**config.mk**
```make
export PLATFORM = ihp-sg13g2
export DESIGN_NAME = lab2_proc_inflight_drop_unit
export DESIGN_NICKNAME = d
export VERILOG_FILES = /design/src/rtl/lab2_proc_inflight_drop_unit.sv
export SDC_FILE = /design/constraint.sdc
export NUM_CORES = 1
export LEC_CHECK = 0
export CORE_AREA = 24 24 87 90
export DETAILED_ROUTE_END_ITERATION = 16
export DIE_AREA = 0 0 111 114
export DONT_BUFFER_PORTS = 1
export GPL_ROUTABILITY_DRIVEN = 0
export PLACE_DENSITY = 0.3
export SLEW_MARGIN = 20
export SYNTH_ARGS = -nofsm -noshare
export SYNTH_HDL_FRONTEND = slang
export SYNTH_SLANG_ARGS = --single-unit
```
**constraint.sdc**
```tcl
create_clock -name clk -period 1.3 [get_ports clk]
set_input_delay 0.065 -clock clk [delete_from_list [all_inputs] [get_ports clk]]
set_output_delay 0.065 -clock clk [all_outputs]
set_load 0.01 [all_outputs]
```
**src/rtl/lab2_proc_inflight_drop_unit.sv**
```systemverilog
// Imem request/response drop unit: throttles fetch at p_max_inflight outstanding
// requests and discards the responses of requests that were in flight at a squash.
module lab2_proc_inflight_drop_unit #(
  parameter int p_msg_nbits    = 47,
  parameter int p_max_inflight = 2,
  localparam int c_cnt_nbits   = $clog2(p_max_inflight + 1)
)(
  input  logic                   clk,
  input  logic                   reset,
  input  logic                   squash,
  input  logic                   req_in_val,
  output logic                   req_in_rdy,
  output logic                   req_out_val,
  input  logic                   req_out_rdy,
  input  logic [p_msg_nbits-1:0] resp_in_msg,
  input  logic                   resp_in_val,
  output logic                   resp_in_rdy,
  output logic [p_msg_nbits-1:0] resp_out_msg,
  output logic                   resp_out_val,
  input  logic                   resp_out_rdy,
  output logic [c_cnt_nbits-1:0] num_inflight,
  output logic [c_cnt_nbits-1:0] num_drop_pending
);

  logic [c_cnt_nbits-1:0] inflight_cnt;
  logic [c_cnt_nbits-1:0] drop_cnt;
  logic [c_cnt_nbits-1:0] inflight_next;
  logic [c_cnt_nbits-1:0] drop_next;
  logic                   not_full;
  logic                   req_fire;
  logic                   drop_now;
  logic                   resp_fire;
  logic                   drop_fire;

  assign not_full    = (inflight_cnt < c_cnt_nbits'(p_max_inflight));
  assign req_out_val = req_in_val & not_full;
  assign req_in_rdy  = req_out_rdy & not_full;
  assign req_fire    = req_in_val & req_in_rdy;

  assign drop_now     = (drop_cnt != '0) | squash;
  assign resp_out_msg = resp_in_msg;
  assign resp_out_val = drop_now ? 1'b0 : resp_in_val;
  assign resp_in_rdy  = drop_now ? 1'b1 : resp_out_rdy;
  assign resp_fire    = resp_in_val & resp_in_rdy;
  assign drop_fire    = resp_fire & drop_now;

  assign num_inflight     = inflight_cnt;
  assign num_drop_pending = drop_cnt;

  // Both counters saturate at zero so a stray response cannot wrap them.
  always_comb begin
    inflight_next = inflight_cnt;
    if (req_fire && !resp_fire)
      inflight_next = inflight_cnt + c_cnt_nbits'(1);
    else if (!req_fire && resp_fire && inflight_cnt != '0)
      inflight_next = inflight_cnt - c_cnt_nbits'(1);
  end

  // A squash dooms everything issued in earlier cycles; a request firing in the
  // squash cycle is the redirect target and is not counted.
  always_comb begin
    drop_next = drop_cnt;
    if (squash) begin
      if (resp_fire && inflight_cnt != '0)
        drop_next = inflight_cnt - c_cnt_nbits'(1);
      else
        drop_next = inflight_cnt;
    end else if (drop_fire && drop_cnt != '0) begin
      drop_next = drop_cnt - c_cnt_nbits'(1);
    end
  end

  always_ff @(posedge clk) begin
    if (!reset) begin
      inflight_cnt <= '0;
      drop_cnt     <= '0;
    end else begin
      inflight_cnt <= inflight_next;
      drop_cnt     <= drop_next;
    end
  end

`ifndef SYNTHESIS
  always_ff @(posedge clk) begin
    if (reset && resp_in_val && inflight_cnt == '0)
      $error("lab2_proc_inflight_drop_unit: response with no request in flight");
  end

  function automatic string line_trace();
    return $sformatf("%0d/%0d%s", inflight_cnt, drop_cnt, drop_fire ? "x" : " ");
  endfunction
`endif

endmodule

```
==> summary.md, run 1 <==
| Metric | Value |
|---|---|
| Post-CTS setup repair buffer count | 0 |
| Clock root buffer | buf_2 |
| Final std cells w/o fill | 42 |
| Beginning of the critical path | num_drop_pending[0] |
| Clock Latency Late Sink | 0.14 ns |
| Final hold slack | 0.0111 ns |
| Setup Crit Path Kind | register to register |
| Max-fanout violation count | 0 |
| Row cnt | 16 |
| Part of the cycle the worst path needs | 76.5% |
| Area delta synth->final | -33.6% |
| GR Overflow Total | 0 |
| Resized Gates After CTS | 0 |
| Max H-tree Level | 1 |
| GRT Util Overall | 1.63% |
| CTS buffer count | 3 |
| Number of global-route vias before repair | 306 |
| Clock buffer depth | 2 |
| Cell variety after synth | 19 |
| Clk_skew | 0.000394 ns |
| Rel. slew slack | 88.5% |
| Hold_sp | reset |
| Metal4 wire len | 15 µm |
| Crit Path Max Fanout | 5 |
| F_max | 1.01 GHz |
| Clk sinks | 4 |
| Worst ir drop on vdd | 0.695 mV |
| WL Metal3 | 938 µm |
| Die height | 114 µm |
| Total number of vias | 303 |
| Starting DRT DRC Count | 8 |
| Total Wirelength | 1410 µm |
| HP Class | input port to register |
| Synth Instances | 82 |
| Worst-Margin Slew | 0.288 ns |
| Vias per inst | 7.21 |
| Per-cell routed wire length | 33.5 µm |
| #FFs+latches synth | 4 |
| Well-tap cell count | 0 |
| Remaining antenna violation count | 0 |
| Syn avg cell area | 10.0 µm² |
| Critical Path AT | 1.01 ns |
| Post-route minimum period | 0.994 ns |
| Crit path launch type | register |
| Antenna violations before repair | 0 |
| Yosys warning count | 1 |
| Cell Area, Synth | 822 µm² |
| Final Cell Area | 546 µm² |
| Largest net degree at the start of global routing | 9 |
| Slew Limit Fails | 0 |
| TritonCTS clock tree | built |
| Detailed Routing Iterations Pass 1 | 3 |
| Crit end category | register |
| DIE AREA | 12700 µm² |
| First-pass GRT wire length | 2060 µm |
| Outcome | finished, final reports clean |
| Critical R2R Launch | num_drop_pending[0] |
| Fillers | 298 |
| Nets | 98 |
| Pleak | 202 nW |
| Post-DP HPWL | 1180 µm |
| Diode count | 0 |
| Initial core utilization | 21.6% |
| Setup TNS | 0 ns |
| Fraction of layout cells with a size suffix above 1 | 9.52% |
| WP data required | 1.31 ns |
| Post-Place Cell Area | 503 µm² |
| # Max-Cap Violations | 0 |
| Final hold viol count | 0 |
| # setup viols final | 0 |
| Multi-input logic area | 261 µm² |
| Port Buf Inserts | 0 |
| Seq. cell area | 196 µm² |
| Post-synthesis sequential area ratio | 23.8% |
| Metal2 wire length | 455 µm |
| Die Width | 111 µm |
| Core Region | 3800 µm² |
| Post-Place Cells | 38 |
| I/O Pins | 109 |
| Pwr/cell area | 507 nW/µm² |
| DRC | 0 |
| Layout Utilization | 14.4% |
| Clock slew seen by the registers of the worst setup and hold paths | 0.03 ns |
| RSZ-0062 raised after global routing | no |
layer usage:
metal | vias to the layer above | GRT usage, % | share of wire [%]
Metal1 | 136 | - | -
Metal2 | 157 | 2.58 | 32
Metal3 | 10 | 3.67 | 67
Metal4 | 0 | 0.0771 | 1.1
Metal5 | - | 0 | 0
cells in the mapped netlist:
cell	count	area [µm²]
o21ai_1	1	9.07
nor2_1	1	7.26
nand2_1	3	21.8
a221oi_1	1	14.5
a21oi_1	4	36.3
a21oi_2	1	14.5
or2_1	1	9.07
inv_1	3	16.3
nor2b_1	4	36.3
nand4_1	1	10.9
buf_1	47	341
dfrbpq_1	4	196
and2_1	2	18.1
nand3b_1	1	12.7
or4_1	1	14.5
nor4_1	1	10.9
nand3_1	4	36.3
tiehi	1	7.26
nor3_1	1	9.07
layout make-up:
cell class | count | share of cell area, %
tie cells | 4 | 5.32
clock buffers | 3 | 4.98
flip-flops and latches | 4 | 35.9
inverters | 3 | 2.99
multi-input cells | 27 | 47.8
repair buffers | 1 | 2.99
report_power, final:
group          total (mW)  internal [mW]  switching, mW
registers           0.175          0.171        0.00384
clock network      0.0801         0.0451         0.0348
logic              0.0218        0.00892         0.0129
total               0.277          0.225         0.0516
cell families (layout without fill, tap and decap cells):
family                 count (synthesis)  count (layout)  synth area share (%)
flip-flops                             4               4                  23.8
other                                  1               4                 0.883
AND/OR/NAND/NOR                       20              20                  22.7
buffers and inverters                 50               7                  43.5
AO/OA/AOI/OAI                          7               7                  9.05
metrics by stage:
step | total power, mW | setup slack (ns)
6_report | 0.277 | 0.306
5_1_grt | 0.288 | 0.240
4_1_cts | 0.279 | 0.301
3_5_place_dp | 0.197 | 0.310
3_3_place_gp | 0.197 | 0.311
2_1_floorplan | 0.239 | 0.421
final timing paths:
path | endpoint | slack, ns | cells past startpoint
worst max-delay path | num_inflight[0] | 0.31 | 4
worst max register to register | num_inflight[0] | 0.31 | 4
worst min register to register | num_inflight[1] | 0.41 | 2
worst min-delay path | num_drop_pending[0] | 0.01 | 1
state kept, by name (all words and copies together) (netlist names):
signal	count
num_inflight	2
num_drop_pending	2
layout by cell type, fill, tap and decap left out, types with 2 or more instances in the layout:
master	netlist	routed
and2_1	2	2
nand2_1	3	3
nand3_1	4	4
inv_1	3	3
dfrbpq_1	4	4
tiehi	1	4
nor2b_1	4	4
buf_2	0	3
a21oi_1	4	4
worst max-delay path: stages (launching register included):
cell,delay [ns]
dfrbpq_1,0.23
or4_1,0.32
a21oi_2,0.13
nand3b_1,0.09
nand4_1,0.09
repair_timing:
item	in CTS	in global routing
hold buffers	1	0
endpoints found under the setup margin	0	0
endpoints found under the hold margin	1	0
Note: power is estimated with default switching activity, not from simulation.
==> run 2: changes to the inputs <==
- clock period: 1.3 -> 0.86 ns (I/O delays scaled with it)
==> summary.md, run 2 (same netlist as run 1, synthesis figures left out) <==
| Metric | Value |
|---|---|
| Hold_sp | reset |
| # setup viols final | 0 (unchanged) |
| Worst Reg-to-Reg Cells | 4 (unchanged) |
| Slew Limit Fails | 0 (unchanged) |
| Starting DRT DRC Count | 10 (+2) |
| Post-Place Cell Area | 533 µm² (+6.1%) |
| Pleak | 199 nW (-1.4%) |
| Clock slew seen by the registers of the worst setup and hold paths | 0.04 ns (about the same) |
| Nets | 103 (+5.1%) |
| Post-DP HPWL | 1380 µm (+18%) |
| Critical R2R Launch | num_drop_pending[1] |
| Post-CTS setup repair buffer count | 0 (unchanged) |
| Fillers | 293 (-1.7%) |
| Core Region | 3800 µm² (unchanged) |
| Port Buf Inserts | 0 (unchanged) |
| Row cnt | 16 (unchanged) |
| Well-tap cell count | 0 (unchanged) |
| Total number of vias | 326 (+7.6%) |
| DRC | 0 (unchanged) |
| Max H-tree Level | 1 (unchanged) |
| Rel. slew slack | 88.2% (-0.36 points) |
| Final hold slack | 0.00417 ns (-0.00697 ns) |
| Area delta synth->final | -26.7% |
| I/O Pins | 109 (unchanged) |
| Remaining antenna violation count | 0 (unchanged) |
| Buf/Inv on CP | 0 (unchanged) |
| RSZ-0062 raised after global routing | yes |
| WP data required | 0.88 ns (-0.43 ns) |
| Clock buffer depth | 2 (unchanged) |
| Post-route minimum period | 0.812 ns (-0.183 ns) |
| Crit Path Max Fanout | 4 (-1) |
| Clk_skew | 0.00856 ns (+0.00817 ns) |
| FF-to-FF End | num_inflight[0] |
| Multi-input logic area | 261 µm² (unchanged) |
| Die Width | 111 µm (unchanged) |
| Final hold viol count | 0 (unchanged) |
| Clock root buffer | buf_2 |
| Part of the cycle the worst path needs | 94.4% (+18 points) |
| Clock Latency Late Sink | 0.14 ns (about the same) |
| Max-fanout violation count | 0 (unchanged) |
| Clk sinks | 4 (unchanged) |
| Seq. cell area | 198 µm² (+0.93%) |
| Per-cell routed wire length | 33.8 µm (+0.79%) |
| Slowest CP cell | or4_1 |
| GRT Util Overall | 1.97% (+0.35 points) |
| DIE AREA | 12700 µm² (unchanged) |
| HP Class | input port to register |
| Die height | 114 µm (unchanged) |
| Outcome | finished, final reports clean |
| Number of global-route vias before repair | 347 (+13%) |
| Hold path depth | 2 (+1) |
| CP delay by family, top | simple AND/OR/NAND/NOR gates |
| Hold EP | num_drop_pending[1] |
| Worst ir drop on vdd | 0.922 mV (+33%) |
| CP max stage delay | 0.23 ns (-0.09 ns) |
| Fraction of layout cells with a size suffix above 1 | 12.5% (+3.0 points) |
| Initial core utilization | 21.6% (unchanged) |
| CTS buffer count | 3 (unchanged) |
| First-pass GRT wire length | 2510 µm (+22%) |
| Largest net degree at the start of global routing | 8 (-1) |
| Detailed Routing Iterations Pass 1 | 2 (-1) |
| Total Wirelength | 1620 µm (+15%) |
| Critical Path AT | 0.83 ns (-0.18 ns) |
| Antenna violations before repair | 0 (unchanged) |
| Dpl ws | 0.0138 ns (-0.296 ns) |
| Pwr/cell area | 725 nW/µm² (+43%) |
| Crit end category | register |
| Crit path launch type | register |
| Diode count | 0 (unchanged) |
| Setup Crit Path Kind | register to register |
| F_max | 1.23 GHz (+23%) |
| Worst-Margin Slew | 0.297 ns (+0.00891 ns) |
| Worst Slack Setup Final | 0.0482 ns (-0.257 ns) |
| TritonCTS clock tree | built |
| Crit path cell chain | or4_1 -> a21oi_2 -> nand3b_1 -> nand4_1 |
| Vias per inst | 6.79 (-5.9%) |
| GR Overflow Total | 0 (unchanged) |
| # Max-Cap Violations | 0 (unchanged) |
| Reg-to-reg slack, setup | 0.05 ns (-0.26 ns) |
| Final Cell Area | 602 µm² (+10%) |
## run 2: changes by cell type in the layout (fill, tap and decap cells not counted)
cell,previous run,this run
buf_1,0,4
buf_2,3,4
dfrbpq_1,4,3
dfrbpq_2,0,1
dlygate4sd3_1,1,2
## run 2: area by class of cell
| type | count | share of cell area [%] |
|---|---|---|
| clock buffer | 4 | 5.72 |
| inverter | 3 | 2.71 |
| multi-input combinational | 27 | 43.4 |
| sequential | 4 | 32.8 |
| tie | 4 | 4.82 |
| timing repair buffer | 6 | 10.5 |
## run 2: worst max path at each step
stage                   startpoint         endpoint  slack (ns)  depth (start not counted)
6_report       num_drop_pending[1]  num_inflight[0]        0.05                          4
5_1_grt        num_drop_pending[1]  num_inflight[0]       -0.03                          4
4_1_cts        num_drop_pending[1]  num_inflight[0]        0.02                          4
3_5_place_dp   num_drop_pending[1]  num_inflight[0]        0.01                          4
3_3_place_gp   num_drop_pending[1]  num_inflight[0]        0.03                          4
2_1_floorplan  num_drop_pending[1]  num_inflight[0]        0.02                          4
## run 2: through the flow
step	total power, mW	setup TNS [ns]	std cells	utilization (%)
3_3_place_gp	0.301	0	42	14.0
4_1_cts	0.442	0	48	15.8
3_5_place_dp	0.300	0	42	14.0
6_report	0.437	0	48	15.8
5_1_grt	0.463	-0.0406	48	15.8
2_1_floorplan	0.362	0	85	-
## run 2: routing by layer
metal / GRT usage [%] / up-vias / wire length [µm]
Metal1: - / 147 / -
Metal5: 0 / - / 0
Metal3: 4.26 / 16 / 1020
Metal2: 3.32 / 163 / 579
Metal4: 0.154 / 0 / 25
## run 2: report_power, final
part | internal (mW) | switching [mW]
registers | 0.259 | 0.00338
clock network | 0.0811 | 0.0522
logic | 0.0180 | 0.0230
## run 2: timing repair
action                                 4_1_cts  5_1_grt
hold buffers                                 2        0
endpoints found under the hold margin        3        0
resized for setup                            0        1
setup endpoints to repair                    0        3
==> run 3: changes to the inputs <==
- CORE_AREA: 24 24 87 90 -> 18 18 81 84
- DIE_AREA: 0 0 111 114 -> 0 0 99 102
- SETUP_SLACK_MARGIN: unset -> 0.05
==> summary.md, run 3 (same netlist as run 1, synthesis figures left out) <==
| Metric | Value |
|---|---|
| Worst ir drop on vdd | 0.264 mV (-71%) |
| Switching Fraction | 17.8% (-0.15 points) |
| Antenna violations before repair | 0 (unchanged) |
| Crit end category | register |
| # setup viols final | 0 (unchanged) |
| Diode count | 0 (unchanged) |
| Final hold viol count | 0 (unchanged) |
| Well-tap cell count | 0 (unchanged) |
| Max-fanout violation count | 0 (unchanged) |
| DIE AREA | 10100 µm² (-20%) |
| Rel. slew slack | 93.4% (+5.2 points) |
| Layout Utilization | 15.7% (-0.18 points) |
| First-pass GRT wire length | 2530 µm (+0.60%) |
| Outcome | finished, final reports clean |
| Starting DRT DRC Count | 9 (-1) |
| Nets | 105 (+1.9%) |
| Reg power frac | 59.9% (about the same) |
| Post-DP HPWL | 1550 µm (+12%) |
| Per-cell routed wire length | 36.1 µm (+6.7%) |
| Clock Latency Late Sink | 0.14 ns (about the same) |
| Detailed Routing Iterations Pass 1 | 4 (+2) |
| Reg-to-reg slack, setup | 0.04 ns (about the same) |
| Clock Power Share | 30.1% (-0.5 points) |
| Vias per inst | 6.64 (-2.2%) |
| I/O Pins | 109 (unchanged) |
| # Max-Cap Violations | 0 (unchanged) |
| Crit path launch type | register |
| GR Overflow Total | 0 (unchanged) |
| F_max | 1.21 GHz (-1.4%) |
| Initial core utilization | 20.5% (-1.1 points) |
| Metal4 wire len | 29 µm (+16%) |
| Fraction of layout cells with a size suffix above 1 | 14.0% (+1.5 points) |
| Clk sinks | 4 (unchanged) |
| Clock root buffer | buf_2 |
| Part of the cycle the worst path needs | 95.8% (+1.4 points) |
| WP data required | 0.87 ns (about the same) |
| Port Buf Inserts | 0 (unchanged) |
| CTS buffer count | 3 (unchanged) |
| Pwr/cell area | 699 nW/µm² (-3.7%) |
| Core Region | 4010 µm² (+5.4%) |
| Total Wirelength | 1800 µm (+11%) |
| Remaining antenna violation count | 0 (unchanged) |
| Area delta synth->final | -23.6% |
| Pleak | 211 nW (+6.1%) |
| Int Pwr | 0.360 mW (+0.56%) |
| Max H-tree Level | 1 (unchanged) |
| Gate power share | 10.1% (+0.7 points) |
| Setup TNS | 0 ns (unchanged) |
| Critical Path AT | 0.83 ns (about the same) |
| HP Class | input port to register |
| GRT Util Overall | 2.49% (+0.52 points) |
| Metal2 wire length | 1030 µm (+77%) |
| Largest net degree at the start of global routing | 8 (unchanged) |
| RSZ-0062 raised after global routing | yes |
| Setup Crit Path Kind | register to register |
| Most common cell after layout, fill and taps aside | buf_1 |
| Top layer in use | Metal4 |
| DRC | 0 (unchanged) |
| Clock slew seen by the registers of the worst setup and hold paths | 0.03 ns (about the same) |
| TritonCTS clock tree | built |
| Total number of vias | 332 (+1.8%) |
| Worst-Margin Slew | 0.166 ns (-0.131 ns) |
| Die height | 102 µm (-11%) |
| Number of global-route vias before repair | 317 (-8.6%) |
| Row cnt | 17 (+1) |
| Clock buffer depth | 2 (unchanged) |
| Clk_skew | 0.000576 ns (-0.00799 ns) |
| Switching power | 0.0783 mW (-0.47%) |
| Post-route minimum period | 0.824 ns (+0.0119 ns) |
| WL Metal3 | 749 µm (-26%) |
| Die Width | 99 µm (-11%) |
| Slew Limit Fails | 0 (unchanged) |
| Crit Path Max Fanout | 4 (unchanged) |
[run 3: changes by cell type in the layout (fill, tap and decap cells not counted)]
cell	before	now
nor4_2	0	1
nor4_1	1	0
buf_1	4	6
[run 3: power groups by stage]
stage	registers (mW)	logic [mW]	clock network, mW
2_1_floorplan	0.265	0.0965	0
3_3_place_gp	0.265	0.0349	0
3_5_place_dp	0.265	0.0346	0
4_1_cts	0.263	0.0428	0.137
5_1_grt	0.263	0.0483	0.152
6_report	0.263	0.0442	0.132
[run 3: metrics by stage]
| stage | total power, mW | cells | setup WS [ns] | instance area (µm²) | hold slack, ns |
|---|---|---|---|---|---|
| final | 0.439 | 50 | 0.0363 | 628 | 0.0178 |
| after floorplan | 0.362 | 85 | 0.0304 | 846 | 0.114 |
| after global routing | 0.464 | 50 | 0.00193 | 628 | 0.00838 |
| after global placement | 0.300 | 43 | 0.0547 | 541 | 0.0860 |
| after detailed placement | 0.300 | 43 | 0.0289 | 541 | 0.0860 |
| after CTS | 0.442 | 50 | 0.0330 | 615 | 0.0131 |
[run 3: critical path, stage by stage, from the launching register on]
cell and delay (ns):
dfrbpq_2 0.18, or4_1 0.22, a21oi_2 0.11, nand3b_1 0.10, nand4_1 0.08
[run 3: cell type report]
cell class                      count  area [µm²]
Clock buffer                        4        34.5
Multi-Input combinational cell     27         272
Inverter                            3        16.3
Timing Repair Buffer                8        78.0
Fill cell                         307        3380
Tie cell                            4        29.0
Sequential cell                     4         198
[run 3: per-layer routing]
layer   global-route usage, %  vias up
Metal2                   6.86      169
Metal4                  0.235        0
Metal3                   3.27       12
Metal1                      -      151
Metal5                      0        -
[run 3: repair_timing]
action | CTS | global route
endpoints found under the hold margin | 3 | 0
resized for setup | 0 | 2
gates cloned | 0 | 0
setup buffers | 1 | 0
hold buffers | 2 | 0
pin swaps | 2 | 1
setup endpoints to repair | 2 | 4
[run 3: worst paths after layout]
kind | endpoint | start | cells after the start
worst max-delay path | num_inflight[0] | num_drop_pending[1] | 4
worst min-delay path | num_inflight[1] | req_out_rdy | 2
worst min register to register | num_inflight[1] | num_inflight[1] | 2
worst max register to register | num_inflight[0] | num_drop_pending[1] | 4
